<file path="src/rtl/qif_pkg.sv">
// rtl/qif_pkg.sv - shared types, limits and saturation helper for the QIF neuron and synapse
package qif_pkg;

    // Synapse drive-side FSM states
    typedef enum logic [1:0] {
        IDLE    = 2'd0,
        ACTIVE  = 2'd1,
        REFRACT = 2'd2
    } qif_state_t;

    // Signed 8-bit synaptic / membrane current
    typedef logic signed [7:0] qif_cur_t;

    localparam qif_cur_t I_MAX = 8'sd127;
    localparam qif_cur_t I_MIN = -8'sd128;

    // Clamp a 9-bit signed intermediate back into the 8-bit current range
    function automatic qif_cur_t sat_to_cur(input logic signed [8:0] v);
        if (v > 9'sd127) begin
            return I_MAX;
        end else if (v < -9'sd128) begin
            return I_MIN;
        end else begin
            return v[7:0];
        end
    endfunction

endpackage

</file>
<file path="src/rtl/qif_synapse_if.sv">
// rtl/qif_synapse_if.sv - weighted spike handshake between a spike source and the synapse
interface qif_synapse_if;
    logic              spike_valid;
    logic signed [7:0] spike_weight;
    logic              spike_ready;

    modport master (
        output spike_valid,
        output spike_weight,
        input  spike_ready
    );

    modport slave (
        input  spike_valid,
        input  spike_weight,
        output spike_ready
    );
endinterface

</file>
<file path="src/rtl/qif_sat_add.sv">
// rtl/qif_sat_add.sv - combinational signed 8-bit add with clamp to [-128, 127]
module qif_sat_add
    import qif_pkg::*;
(
    input  qif_cur_t a,
    input  qif_cur_t b,
    output qif_cur_t y
);
    logic signed [8:0] sum9;

    // Widen by one bit so the true sum is exact before clamping
    always_comb begin
        sum9 = {a[7], a} + {b[7], b};
        y    = sat_to_cur(sum9);
    end
endmodule

</file>
<file path="src/rtl/qif_synapse.sv">
// rtl/qif_synapse.sv - saturating, exponentially decaying synaptic current driven by weighted spikes
module qif_synapse
    import qif_pkg::*;
#(
    parameter int DECAY_DIV     = 4,
    parameter int DECAY_SHIFT   = 2,
    parameter int REFRAC_CYCLES = 4
) (
    input  logic              clk,
    input  logic              rst_n,
    qif_synapse_if.slave      spk,
    output logic signed [7:0] I_syn,
    output logic              active,
    output logic [7:0]        spike_cnt
);
    localparam logic [7:0] PRE_LAST  = 8'(DECAY_DIV - 1);
    localparam logic [7:0] REFR_LOAD = 8'(REFRAC_CYCLES - 1);

    qif_state_t state, state_nxt;
    logic [7:0] refr_cnt, refr_nxt;
    logic [7:0] pre_cnt;
    logic       tick;
    logic       accept;
    logic       ready;

    qif_cur_t   shr;
    qif_cur_t   dec_term;
    qif_cur_t   dec_neg;
    qif_cur_t   decayed;
    qif_cur_t   add_w;
    qif_cur_t   next_cur;
    logic       next_zero;

    assign tick      = (pre_cnt == PRE_LAST);
    assign ready     = (state != REFRACT);
    assign accept    = spk.spike_valid && ready;
    assign spk.spike_ready = ready;
    assign active    = (I_syn != 8'sd0);
    assign next_zero = (next_cur == 8'sd0);

    // Free-running decay prescaler, independent of spike traffic
    always_ff @(posedge clk or negedge rst_n) begin
        if (!rst_n) begin
            pre_cnt <= 8'd0;
        end else if (tick) begin
            pre_cnt <= 8'd0;
        end else begin
            pre_cnt <= pre_cnt + 8'd1;
        end
    end

    // Decay step: arithmetic shift, forced to 1 for small positives so the current always reaches 0
    always_comb begin
        shr      = I_syn >>> DECAY_SHIFT;
        dec_term = shr;
        if ((shr == 8'sd0) && (I_syn > 8'sd0)) begin
            dec_term = 8'sd1;
        end
        dec_neg = tick ? -dec_term : 8'sd0;
        add_w   = accept ? spk.spike_weight : 8'sd0;
    end

    // Decay first; the magnitude only shrinks so this never actually clamps
    qif_sat_add u_decay_add (
        .a (I_syn),
        .b (dec_neg),
        .y (decayed)
    );

    // Weight accumulation on top of the decayed current, saturating
    qif_sat_add u_weight_add (
        .a (decayed),
        .b (add_w),
        .y (next_cur)
    );

    // Current register and accepted-spike counter
    always_ff @(posedge clk or negedge rst_n) begin
        if (!rst_n) begin
            I_syn     <= 8'sd0;
            spike_cnt <= 8'd0;
        end else begin
            I_syn <= next_cur;
            if (accept) begin
                spike_cnt <= spike_cnt + 8'd1;
            end
        end
    end

    // FSM state and refractory countdown registers
    always_ff @(posedge clk or negedge rst_n) begin
        if (!rst_n) begin
            state    <= IDLE;
            refr_cnt <= 8'd0;
        end else begin
            state    <= state_nxt;
            refr_cnt <= refr_nxt;
        end
    end

    // Next-state logic: an accept opens the refractory window, otherwise track whether current is nonzero
    always_comb begin
        state_nxt = state;
        refr_nxt  = refr_cnt;
        case (state)
            IDLE, ACTIVE: begin
                if (accept && (REFRAC_CYCLES != 0)) begin
                    state_nxt = REFRACT;
                    refr_nxt  = REFR_LOAD;
                end else begin
                    state_nxt = next_zero ? IDLE : ACTIVE;
                end
            end
            REFRACT: begin
                if (refr_cnt == 8'd0) begin
                    state_nxt = next_zero ? IDLE : ACTIVE;
                end else begin
                    refr_nxt = refr_cnt - 8'd1;
                end
            end
            default: begin
                state_nxt = IDLE;
                refr_nxt  = 8'd0;
            end
        endcase
    end
endmodule
</file>
<file path="src/flat_wrapper.sv">
// flat-port wrapper written by rule: the top's interface ports become plain ports
module qif_synapse_flat import qif_pkg::*;
#(
    parameter int DECAY_DIV     = 4,
    parameter int DECAY_SHIFT   = 2,
    parameter int REFRAC_CYCLES = 4
)
  (clk, rst_n, I_syn, active, spike_cnt, spk_spike_valid, spk_spike_weight, spk_spike_ready);
  qif_synapse_if spk_i ();
  input  logic clk;
  input  logic rst_n;
  output logic signed [7:0] I_syn;
  output logic active;
  output logic [7:0] spike_cnt;
  input wire logic [$bits(spk_i.spike_valid)-1:0] spk_spike_valid;
  input wire logic [$bits(spk_i.spike_weight)-1:0] spk_spike_weight;
  output wire logic [$bits(spk_i.spike_ready)-1:0] spk_spike_ready;
  assign spk_i.spike_valid = spk_spike_valid;
  assign spk_i.spike_weight = spk_spike_weight;
  assign spk_spike_ready = spk_i.spike_ready;
  qif_synapse #(.DECAY_DIV(DECAY_DIV), .DECAY_SHIFT(DECAY_SHIFT), .REFRAC_CYCLES(REFRAC_CYCLES)) u_core (.clk(clk), .rst_n(rst_n), .spk(spk_i), .I_syn(I_syn), .active(active), .spike_cnt(spike_cnt));
endmodule
</file>
<file path="config.mk">
export PLATFORM = asap7
export DESIGN_NAME = qif_synapse_flat
export DESIGN_NICKNAME = d
export VERILOG_FILES = /design/src/rtl/qif_pkg.sv /design/src/rtl/qif_synapse_if.sv /design/src/rtl/qif_sat_add.sv /design/src/rtl/qif_synapse.sv /design/src/flat_wrapper.sv
export SDC_FILE = /design/constraint.sdc
export NUM_CORES = 1
export LEC_CHECK = 0
export ABC_AREA = 1
export BUFFER_PORTS_ARGS = -buffer_cell BUFx3_ASAP7_75t_R
export CORE_AREA = 1.2 1.2 9.5 9.7
export CORNER = WC
export DETAILED_ROUTE_END_ITERATION = 16
export DIE_AREA = 0 0 10.7 10.9
export PLACE_DENSITY = 0.92
export SYNTH_ARGS = -nofsm -noshare
export SYNTH_HDL_FRONTEND = slang
export SYNTH_HIERARCHICAL = 1
export SYNTH_MINIMUM_KEEP_SIZE = 0
export SYNTH_SLANG_ARGS = --single-unit
export TNS_END_PERCENT = 30
</file>
<file path="constraint.sdc">
# times in ps, capacitances in fF
create_clock -name clk -period 3450 [get_ports clk]
set_input_delay 862.5 -clock clk [delete_from_list [all_inputs] [get_ports clk]]
set_output_delay 862.5 -clock clk [all_outputs]
set_load 0.5 [all_outputs]
</file>
==> metrics.txt, run 1 <==
Die W=10.7 microns; clk_skew=roughly 9.3 ps; Port Buf Inserts=28; Final Util=roughly 74%; share of cells above drive strength 1=29.7%; worst setup path class=in -> reg; critical path arrival=1526 ps; gr usage total=under 10%; mapped cell area=43.0 sq um; Pwr Density=1390 nW/um^2; Worst-Margin Slew=176 ps; period utilization=42.1%; clock root buffer=BUFx2; library cells used by synthesis=32; full die area=117 sq um; Num Clock Sinks=34; setup tns final=0 ps; Max Slew Vio Count=0; Commonest cells post-synth=INVx1 (42), NAND2x1 (41), DFFASRHQNx1 (34), OAI21x1 (33), NOR2x1 (30); FP Rows=30; Final #Nets=401; Peak supply drop=around 0.00038 V; dpl hpwl=576 microns; clk buf depth=2; hold_buf cts=0; RePlAce Congestion=0.551; async set-reset flop share out of synthesis=100%; leakage power=about 0.51 uW; starting density of the core=64.7%; beginning of the worst register-to-register path=u_core/I_syn[4]; post-CTS setup buffer count=0; crit path buf inv count=2; DR iter-0 viols=62; post-CTS resize count=0; dominant synthesized flop cell=DFFASRHQNx1; WL M2=264 microns; RSZ-0062 raised after global routing=no; final-report setup violation count=0; Worst Reg-to-Reg Cells=23; Top Family by Delay on Critical Path=simple AND/OR/NAND/NOR gates; drt pass-1 iters=4; top cells by area, synth=DFFASRHQNx1 (30%), XOR2x2 (9.3%), OAI21x1 (9.0%), NAND2x1 (8.3%), AOI21x1 (6.2%); Final Hold Viols=0; Setup crit end kind=register; Via Count=between 2000 and 3000; most common cell in the netlist=INVx1; DR WL M3=356 microns; Die Y=approximately 11 microns; drt wl/cell=1.52 microns; first-pass GRT wire length=1.20 mm; CTS Buf Count=5; Max Clock Freq=a little under 700 MHz; vias in the first global route=2752; hold depth=0; Worst slew margin=45.0%; Worst Setup Slack, final=1998 ps; Antenna Nets Post-Route=0; DRC Markers=0; HP Start=u_core/pre_cnt[0]; Hold Path Class=reg -> reg; critical path's slowest cell=AOI21x1; synth-to-layout area growth=14.3%; Critical Path RT=3523 ps; Gate Count Post-Synth=319; htree depth=2; core outline area=66.5 sq um; yosys warns=35; Max-Cap Viols=0; outcome=finished, final reports clean; Reg clk slew, reported paths=between 50 and 60 ps; Mapped Avg Cell Area=between 0.1 and 0.15 sq um; CP max FO=13; Synth Register Bits=34; GRT overflow=0; Critical Path Stages=14; Final min period=between 1000 and 1500 ps; CP max stage delay=84 ps; antenna cells=0; worst slack, placed=1909 ps; Post-Route WL=679 microns; vias per inst=roughly 6.2; crit-path cells=BUFx3 > INVx1 > AOI21x1 > AND2x2 > XOR2x2 > NAND2x2 > NOR2x1 > NAND2x2 > AND2x2 > FAx1 > NAND2x1 > OAI21x1 > OR4x1 > OA21x2; CTS tree=built; largest net degree at the start of global routing=35; clock latency on the worst-skew pair=approximately 79 ps; CP startpoint kind=primary input; top cell type's share of synthesized area=30.0%; io pins=29; launch point of the worst path=spk_spike_valid; Yosys top cell by area=DFFASRHQNx1; sequential-to-total area share from yosys stat=30.0%; DR WL M4=about 45 microns
## power breakdown
part	leakage [uW]	total, uW	internal (uW)	switching (uW)
clock network	0.00860	4.78	1.50	3.27
logic	0.419	46.5	19.8	26.3
registers	0.0782	17.0	12.9	3.97
## area by class of cell
cell class | count | area [sq um]
clock buffers | 5 | 0.365
clock inverters | 3 | 0.248
fillers | 345 | 17.3
inverters | 50 | 2.41
multi-input cells | 233 | 27.6
flip-flops and latches | 34 | 12.9
well taps | 60 | 1.75
tie cells | 34 | 1.49
repair buffers | 28 | 2.45
## per-layer routing
metal	track usage [%]	vias up	share of wire (%)
M4	2.22	15	6.6
M1	-	1100	-
M3	15.7	115	52
M7	0	-	0
M6	0	0	0
M2	17.1	1545	39
M5	1.51	0	1.9
## cells in the final DEF, fill, tap and decap left out
cell         count
NOR2x2           1
OA21x2           8
AND4x1           2
AND2x4           3
AOI211x1         1
OAI22x1          2
AOI22x1          2
NOR3x1           5
AND3x1           4
AOI21x1         23
NOR2x1          30
DFFASRHQNx1     34
INVx1           42
AND2x2          15
NAND2x1         41
INVx3            4
NAND3x2          3
AO21x2           1
AO21x1           6
XOR2x2          25
INVx2            3
AND3x4           1
OAI21x1         33
BUFx3           28
BUFx2            5
FAx1             4
INVx4            4
XNOR2x2          6
OR4x1            2
XOR2x1           1
NAND2x2          8
NAND3x1          6
TIEHIx1         34
## stage by stage
| stage | power [uW] | cell area (sq um) | hold WS [ps] | std cells |
|---|---|---|---|---|
| after floorplan | 56.3 | 44.4 | 87.7 | 352 |
| after detailed placement | 63.8 | 48.6 | 91.6 | 439 |
| after global routing | 71.3 | 49.2 | 91.5 | 447 |
| after CTS | 68.5 | 49.2 | 90.2 | 447 |
| final | 68.3 | 49.2 | 90.6 | 447 |
| after global placement | 62.8 | 48.6 | 91.2 | 439 |
## registers in the layout, summed over array words and instances (netlist names)
register          flops
u_core/pre_cnt        8
u_core/state          2
u_core/refr_cnt       8
u_core/I_syn          8
u_core/spike_cnt      8
## path summary, 6_finish.rpt
path	end	slack [ps]
hold reg to reg	u_core/pre_cnt[0]	91
hold / removal	u_core/pre_cnt[0]	91
max in group asynchronous	u_core/I_syn[7]	2610
min in group asynchronous	u_core/refr_cnt[5]	795
setup / recovery	u_core/state[0]	1998
setup reg to reg	u_core/state[0]	2185
## cells by family (layout without fill, tap and decap cells)
kind of cell,count (synthesis),after routing,share of synthesized area [%]
buffers and inverters,51,86,5.80
AO/OA/AOI/OAI,76,76,20.3
XOR/XNOR,32,32,12.0
flip-flops,34,34,30.0
other,1,34,0.102
adder cells (fa/ha/maj),4,4,1.90
AND/OR/NAND/NOR,121,121,29.9
Note: power is estimated with default switching activity, not from simulation.
==> run 2, diff against run 1 <==
--- a/config.mk
+++ b/config.mk
@@ -5,13 +5,13 @@
 export SDC_FILE = /design/constraint.sdc
 export NUM_CORES = 1
 export LEC_CHECK = 0
-export ABC_AREA = 1
+export ABC_AREA = 0
 export BUFFER_PORTS_ARGS = -buffer_cell BUFx3_ASAP7_75t_R
-export CORE_AREA = 1.2 1.2 9.5 9.7
+export CORE_AREA = 1.2 1.2 9.9 10.1
 export CORNER = WC
 export DETAILED_ROUTE_END_ITERATION = 16
-export DIE_AREA = 0 0 10.7 10.9
-export PLACE_DENSITY = 0.92
+export DIE_AREA = 0 0 11.1 11.3
+export PLACE_DENSITY = 0.84
 export SYNTH_ARGS = -nofsm -noshare
 export SYNTH_HDL_FRONTEND = slang
 export SYNTH_HIERARCHICAL = 1
==> constraint.sdc (replaced) <==
# times in ps, capacitances in fF
create_clock -name clk -period 1310 [get_ports clk]
set_input_delay 327.5 -clock clk [delete_from_list [all_inputs] [get_ports clk]]
set_output_delay 327.5 -clock clk [all_outputs]
set_load 0.5 [all_outputs]
==> run 2 against run 1 <==
  * Combinational power up 140%
  * First-iteration DRC count up 44%
  * Synthesized cell count down 11%
  * Worst hold slack worse by 0.33 ps
  * Area after synthesis down 8.0%
  * Setup slack worse by 1900 ps
  * Non-clock buffer count unchanged
  * Clock power rose to 3.3 times the previous value
  * Sequential share of layout area up 2.3 points
  * Via count up 3.1%
  * Final cell count down 9.6%
==> metrics.txt, run 2 <==
Mapped Avg Cell Area=0.140 sq um (+3.7%); critical path arrival=1265 ps (-261 ps); post-CTS resize count=0 (unchanged); period utilization=90.6%; first-pass GRT wire length=1.12 mm (-6.9%); Port Buf Inserts=28 (unchanged); dominant synthesized flop cell=DFFASRHQNx1; clock root buffer=BUFx2; vias in the first global route=2551 (-7.3%); CP startpoint kind=register; Final Util=60.4% (-13 points); clk_skew=7.20 ps (-2.13 ps); Commonest cells post-synth=DFFASRHQNx1 (34), INVx1 (34), AND3x1 (16), AO21x2 (16), XNOR2x2 (15); Highest Signal Layer=M5; post-CTS setup buffer count=0 (unchanged); DR WL M3=328 microns (-7.9%); Top Family by Delay on Critical Path=compound AO/OA/AOI/OAI gates; DR iter-0 viols=89 (+44%); Peak supply drop=0.00102 V (+170%); outcome=finished, final reports clean; Via Count=2862 (+3.1%); worst setup path class=reg -> reg; Num Clock Sinks=34 (unchanged); crit path buf inv count=0 (-2); antenna cells=0 (unchanged); leakage power=0.449 uW (-11%); Antenna Nets Post-Route=0 (unchanged); full die area=125 sq um (+7.5%); DRC Markers=0 (unchanged); Die Y=11.3 microns (+3.7%); final-report setup violation count=0 (unchanged); CP max stage delay=123 ps (+39 ps); gr usage total=6.66% (-0.90 points); top cell type's share of synthesized area=32.6% (+2.6 points); FP Rows=32 (+6.7%); Final #Nets=355 (-11%); CTS Buf Count=5 (unchanged); io pins=29 (unchanged); mapped cell area=39.6 sq um (-8.0%); synth-to-layout area growth=14.1%; WL M2=262 microns (-0.76%); Max Slew Vio Count=0 (unchanged); drt wl/cell=1.65 microns (+8.7%); Worst-Margin Slew=155 ps (-21.2 ps); clk buf depth=2 (unchanged); Hold Path Class=reg -> reg; Post-Route WL=667 microns (-1.8%); Reg clk slew, reported paths=47 ps (-10 ps); vias per inst=7.08 (+14%); DR WL M4=56 microns (+24%); Gate Count Post-Synth=283 (-11%); GRT overflow=0 (unchanged); setup tns final=0 ps (unchanged); hold_buf cts=0 (unchanged); starting density of the core=53.0% (-12 points); Final min period=between 1000 and 1500 ps; Die W=11.1 microns (+3.7%); Pwr Density=3780 nW/um^2 (+170%); library cells used by synthesis=38 (+19%); htree depth=2 (unchanged); Max-Cap Viols=0 (unchanged); highest-count cells in the layout ignoring fill and taps=DFFASRHQNx1 (34), TIEHIx1 (34), INVx1 (34); CTS tree=built; RePlAce Congestion=0.567 (+2.9%); sequential-to-total area share from yosys stat=32.6% (+2.6 points); drt pass-1 iters=2 (-2); CP max FO=7 (-6); dpl hpwl=519 microns (-9.9%); Worst slew margin=51.6% (+6.6 points); RSZ-0062 raised after global routing=no; clock latency on the worst-skew pair=76 ps (-3 ps); largest net degree at the start of global routing=35 (unchanged); share of cells above drive strength 1=42.1% (+12 points); async set-reset flop share out of synthesis=100% (unchanged); Critical Path RT=1388 ps (-2135 ps); critical path's slowest cell=DFFASRHQNx1; Setup crit end kind=register; core outline area=74.6 sq um (+12%); Final Hold Viols=0 (unchanged); crit-path cells=AND5x1 > NAND2x1 > AND3x1 > AOI211x1 > AO222x2 > OA211x2 > AO32x1 > OAI21x1 > FAx1 > AND2x2 > AO21x2 > AO222x2 > OA211x2 > AO32x1 > OAI21x1 > FAx1 > AND2x2 > AO21x2 > OR4x1 > OA21x2; Synth Register Bits=34 (unchanged); Max Clock Freq=approximately 840 MHz; top cells by area, synth=DFFASRHQNx1 (33%), XNOR2x2 (6.1%), XOR2x2 (5.7%), AO21x2 (4.1%), INVx1 (3.8%); yosys warns=35 (unchanged); Yosys top cell by area=DFFASRHQNx1
==> run 2: cell types whose count changed after synthesis, moves of 9 or more <==
cell | previous run | this run
NAND2x1 | 41 | 8
NOR2x1 | 30 | 4
OAI21x1 | 33 | 11
AOI21x1 | 23 | 3
AO21x2 | 1 | 16
AND3x1 | 4 | 16
XOR2x2 | 25 | 14
OA211x2 | 0 | 10
XNOR2x2 | 6 | 15
==> run 2: power by group <==
part	internal [uW]	leakage [uW]	switching [uW]
sequential	34.4	0.0791	9.31
clock	8.05	0.0132	7.71
combinational	59.5	0.356	51.1
total	102	0.449	68.1
==> run 2: area by class of cell <==
class | count | area, sq um
Inverter | 34 | 1.49
Tap cell | 64 | 1.87
Fill cell | 382 | 29.5
Timing Repair Buffer | 28 | 2.45
Tie cell | 34 | 1.49
Sequential cell | 34 | 12.9
Multi-Input combinational cell | 203 | 24.2
Clock buffer | 7 | 0.773
==> run 2: through the flow <==
step	hold WS (ps)	area, sq um	setup WS (ps)	power [uW]	cells
final	90.3	45.1	123	171	404
after global routing	94.9	45.1	88.9	177	404
after CTS	90.6	45.1	129	171	404
after detailed placement	91.2	44.4	131	155	397
after global placement	91.9	44.4	150	154	397
after floorplan	85.7	41.0	176	139	316
==> run 2: per-layer routing <==
metal / vias up / global-route usage (%)
M7: - / 0
M6: 0 / 0
M5: 0 / 1.86
M4: 23 / 1.77
M3: 153 / 13.2
M2: 1619 / 15.6
M1: 1067 / -
==> run 2: worst paths after layout <==
kind                               startpoint                 end  slack, ps  depth (start not counted)
max in group asynchronous               rst_n     u_core/I_syn[3]       1001                          1
min in group asynchronous               rst_n  u_core/refr_cnt[4]        265                          1
max reg2reg                   u_core/I_syn[3]     u_core/state[0]        123                         20
min                        u_core/refr_cnt[7]  u_core/refr_cnt[7]         90                          1
min reg2reg                u_core/refr_cnt[7]  u_core/refr_cnt[7]         90                          1
max                           u_core/I_syn[3]     u_core/state[0]        123                         20
==> run 2: cell families (layout without fill, tap and decap cells) <==
logic type	Yosys count	count (layout)	share of synthesized area, %
xor gates and xnor gates	30	30	12.2
and+or+nand+nor	73	73	17.8
other	1	34	0.111
DFF	34	34	32.6
AOI/OAI and AO/OA	90	90	27.1
adders and majority gates	10	10	4.05
buffers and inverters	45	69	6.19
==> run 3, diff against run 2 <==
==> constraint.sdc (replaced) <==
# times in ps, capacitances in fF
create_clock -name clk -period 1310 [get_ports clk]
set_input_delay 65.5 -clock clk [delete_from_list [all_inputs] [get_ports clk]]
set_output_delay 65.5 -clock clk [all_outputs]
set_load 0.5 [all_outputs]
==> run 3 against run 2 <==
  * Clock power about the same
  * Worst hold slack worse by 65 ps
  * Largest power group unchanged
  * First-iteration DRC count down 11%
  * Maximum frequency about the same
==> metrics.txt, run 3 (synthesis gave the netlist of run 2 again) <==
Worst Setup Slack, final=123 ps (+0.389 ps); Reg clk slew, reported paths=47 ps (about the same); core outline area=74.6 sq um (unchanged); setup tns final=0 ps (unchanged); worst slack, placed=131 ps (unchanged); Final Hold Viols=0 (unchanged); critical path arrival=1265 ps (about the same); share of cells above drive strength 1=42.2% (+0.17 points); Max-Cap Viols=0 (unchanged); clk_skew=7.30 ps (+0.104 ps); DRC Markers=0 (unchanged); clk buf depth=2 (unchanged); Pwr Density=3770 nW/um^2 (-0.15%); period utilization=90.6% (about the same); GRT overflow=0 (unchanged); Port Buf Inserts=28 (unchanged); RSZ-0062 raised after global routing=no; CP max stage delay=123 ps (about the same); crit-path cells=AND5x1 > NAND2x1 > AND3x1 > AOI211x1 > AO222x2 > OA211x2 > AO32x1 > OAI21x1 > FAx1 > AND2x2 > AO21x2 > AO222x2 > OA211x2 > AO32x1 > OAI21x1 > FAx1 > AND2x2 > AO21x2 > OR4x1 > OA21x2; starting density of the core=53.0% (unchanged); Post-Route WL=667 microns (unchanged); CTS tree=built; io pins=29 (unchanged); beginning of the worst register-to-register path=u_core/I_syn[3]; Via Count=2857 (-0.17%); vias in the first global route=2551 (unchanged); Worst-Margin Slew=155 ps (-0.316 ps); critical path's slowest cell=DFFASRHQNx1; launch point of the worst path=u_core/I_syn[3]; Antenna Nets Post-Route=0 (unchanged); CP startpoint kind=register; DR iter-0 viols=79 (-11%); largest net degree at the start of global routing=35 (unchanged); final-report setup violation count=0 (unchanged); leakage power=0.450 uW (+0.21%); htree depth=2 (unchanged); clock latency on the worst-skew pair=77 ps (about the same); Num Clock Sinks=34 (unchanged); Final #Nets=356 (+0.28%); CTS Buf Count=5 (unchanged); Setup crit end kind=register; Peak supply drop=0.00102 V (+0.29%); dpl hpwl=519 microns (unchanged); highest-count cells in the layout ignoring fill and taps=DFFASRHQNx1 (34), TIEHIx1 (34), INVx1 (34); drt wl/cell=1.65 microns (-0.25%); post-CTS resize count=0 (unchanged); Critical Path RT=1388 ps (about the same); vias per inst=7.05 (-0.42%); Max Slew Vio Count=0 (unchanged); worst setup path class=reg -> reg; first-pass GRT wire length=1.12 mm (unchanged); full die area=125 sq um (unchanged); antenna cells=0 (unchanged); Hold Path Class=in -> reg; Max Clock Freq=843 MHz (about the same); Worst slew margin=51.7% (+0.099 points); FP Rows=32 (unchanged); Final min period=1187 ps (-0.389 ps); CP max FO=7 (unchanged); Die W=11.1 microns (unchanged); drt pass-1 iters=4 (+2); gr usage total=6.66% (unchanged); Final Util=60.5% (+0.098 points); clock root buffer=BUFx2; Die Y=11.3 microns (unchanged); RePlAce Congestion=0.567 (unchanged); synth-to-layout area growth=14.3%; HP Start=spk_spike_valid; outcome=finished, final reports clean
## run 3: changes by cell type in the layout (fill, tap and decap cells not counted), sizes merged
cell,before,now
BUF,35,36
## run 3: stage by stage
stage | hold WS, ps | power, uW | cells | area [sq um]
3_5_place_dp | 91.2 | 155 | 397 | 44.4
5_1_grt | 19.0 | 177 | 405 | 45.2
6_report | 25.0 | 171 | 405 | 45.2
2_1_floorplan | 37.3 | 139 | 316 | 41.0
4_1_cts | 1.24 | 171 | 404 | 45.1
3_3_place_gp | 91.9 | 154 | 397 | 44.4
## run 3: final timing paths
check / endpoint / slack, ps / depth (start not counted)
worst max-delay path: u_core/state[0] / 123 / 20
worst max register to register: u_core/state[0] / 123 / 20
worst min register to register: u_core/refr_cnt[7] / 90 / 1
min in group asynchronous: u_core/refr_cnt[4] / 25 / 2
worst min-delay path: u_core/state[1] / 25 / 2
max in group asynchronous: u_core/I_syn[3] / 1240 / 2
## run 3: critical path, delay by kind of cell (launching register included)
kind / cells / cell delay, ps
AND/OR/NAND/NOR: 6 / 301
adder cells (fa/ha/maj): 2 / 138
flip-flops: 1 / 123
AO/OA/AOI/OAI: 12 / 625
## run 3: power breakdown
part           switching [uW]  internal, uW
registers                9.28          34.4
logic                    51.1          59.5
clock network            7.71          8.05
## run 3: routing by layer
metal  GRT usage (%)  up-vias  part of all wire (%)  wire, microns
M7                 0        -                     0              0
M6                 0        0                     0              0
M5              1.86        0                   2.8             19
M4              1.77       23                   8.1             54
M3              13.2      157                    49            330
M2              15.6     1607                    39            262
M1                 -     1070                     -              -
## run 3: repair_timing
item                                   4_1_cts  5_1_grt
setup endpoints to repair                    0        0
setup buffers                                0        0
endpoints found under the hold margin        0        5
hold buffers                                 0        1
## run 3: layout make-up
cell class | count | area [sq um]
fill | 383 | 29.5
multi-input combinational | 203 | 24.2
sequential | 34 | 12.9
timing repair buffer | 29 | 2.52
tap | 64 | 1.87
inverter | 34 | 1.49
tie | 34 | 1.49
clock buffer | 7 | 0.773
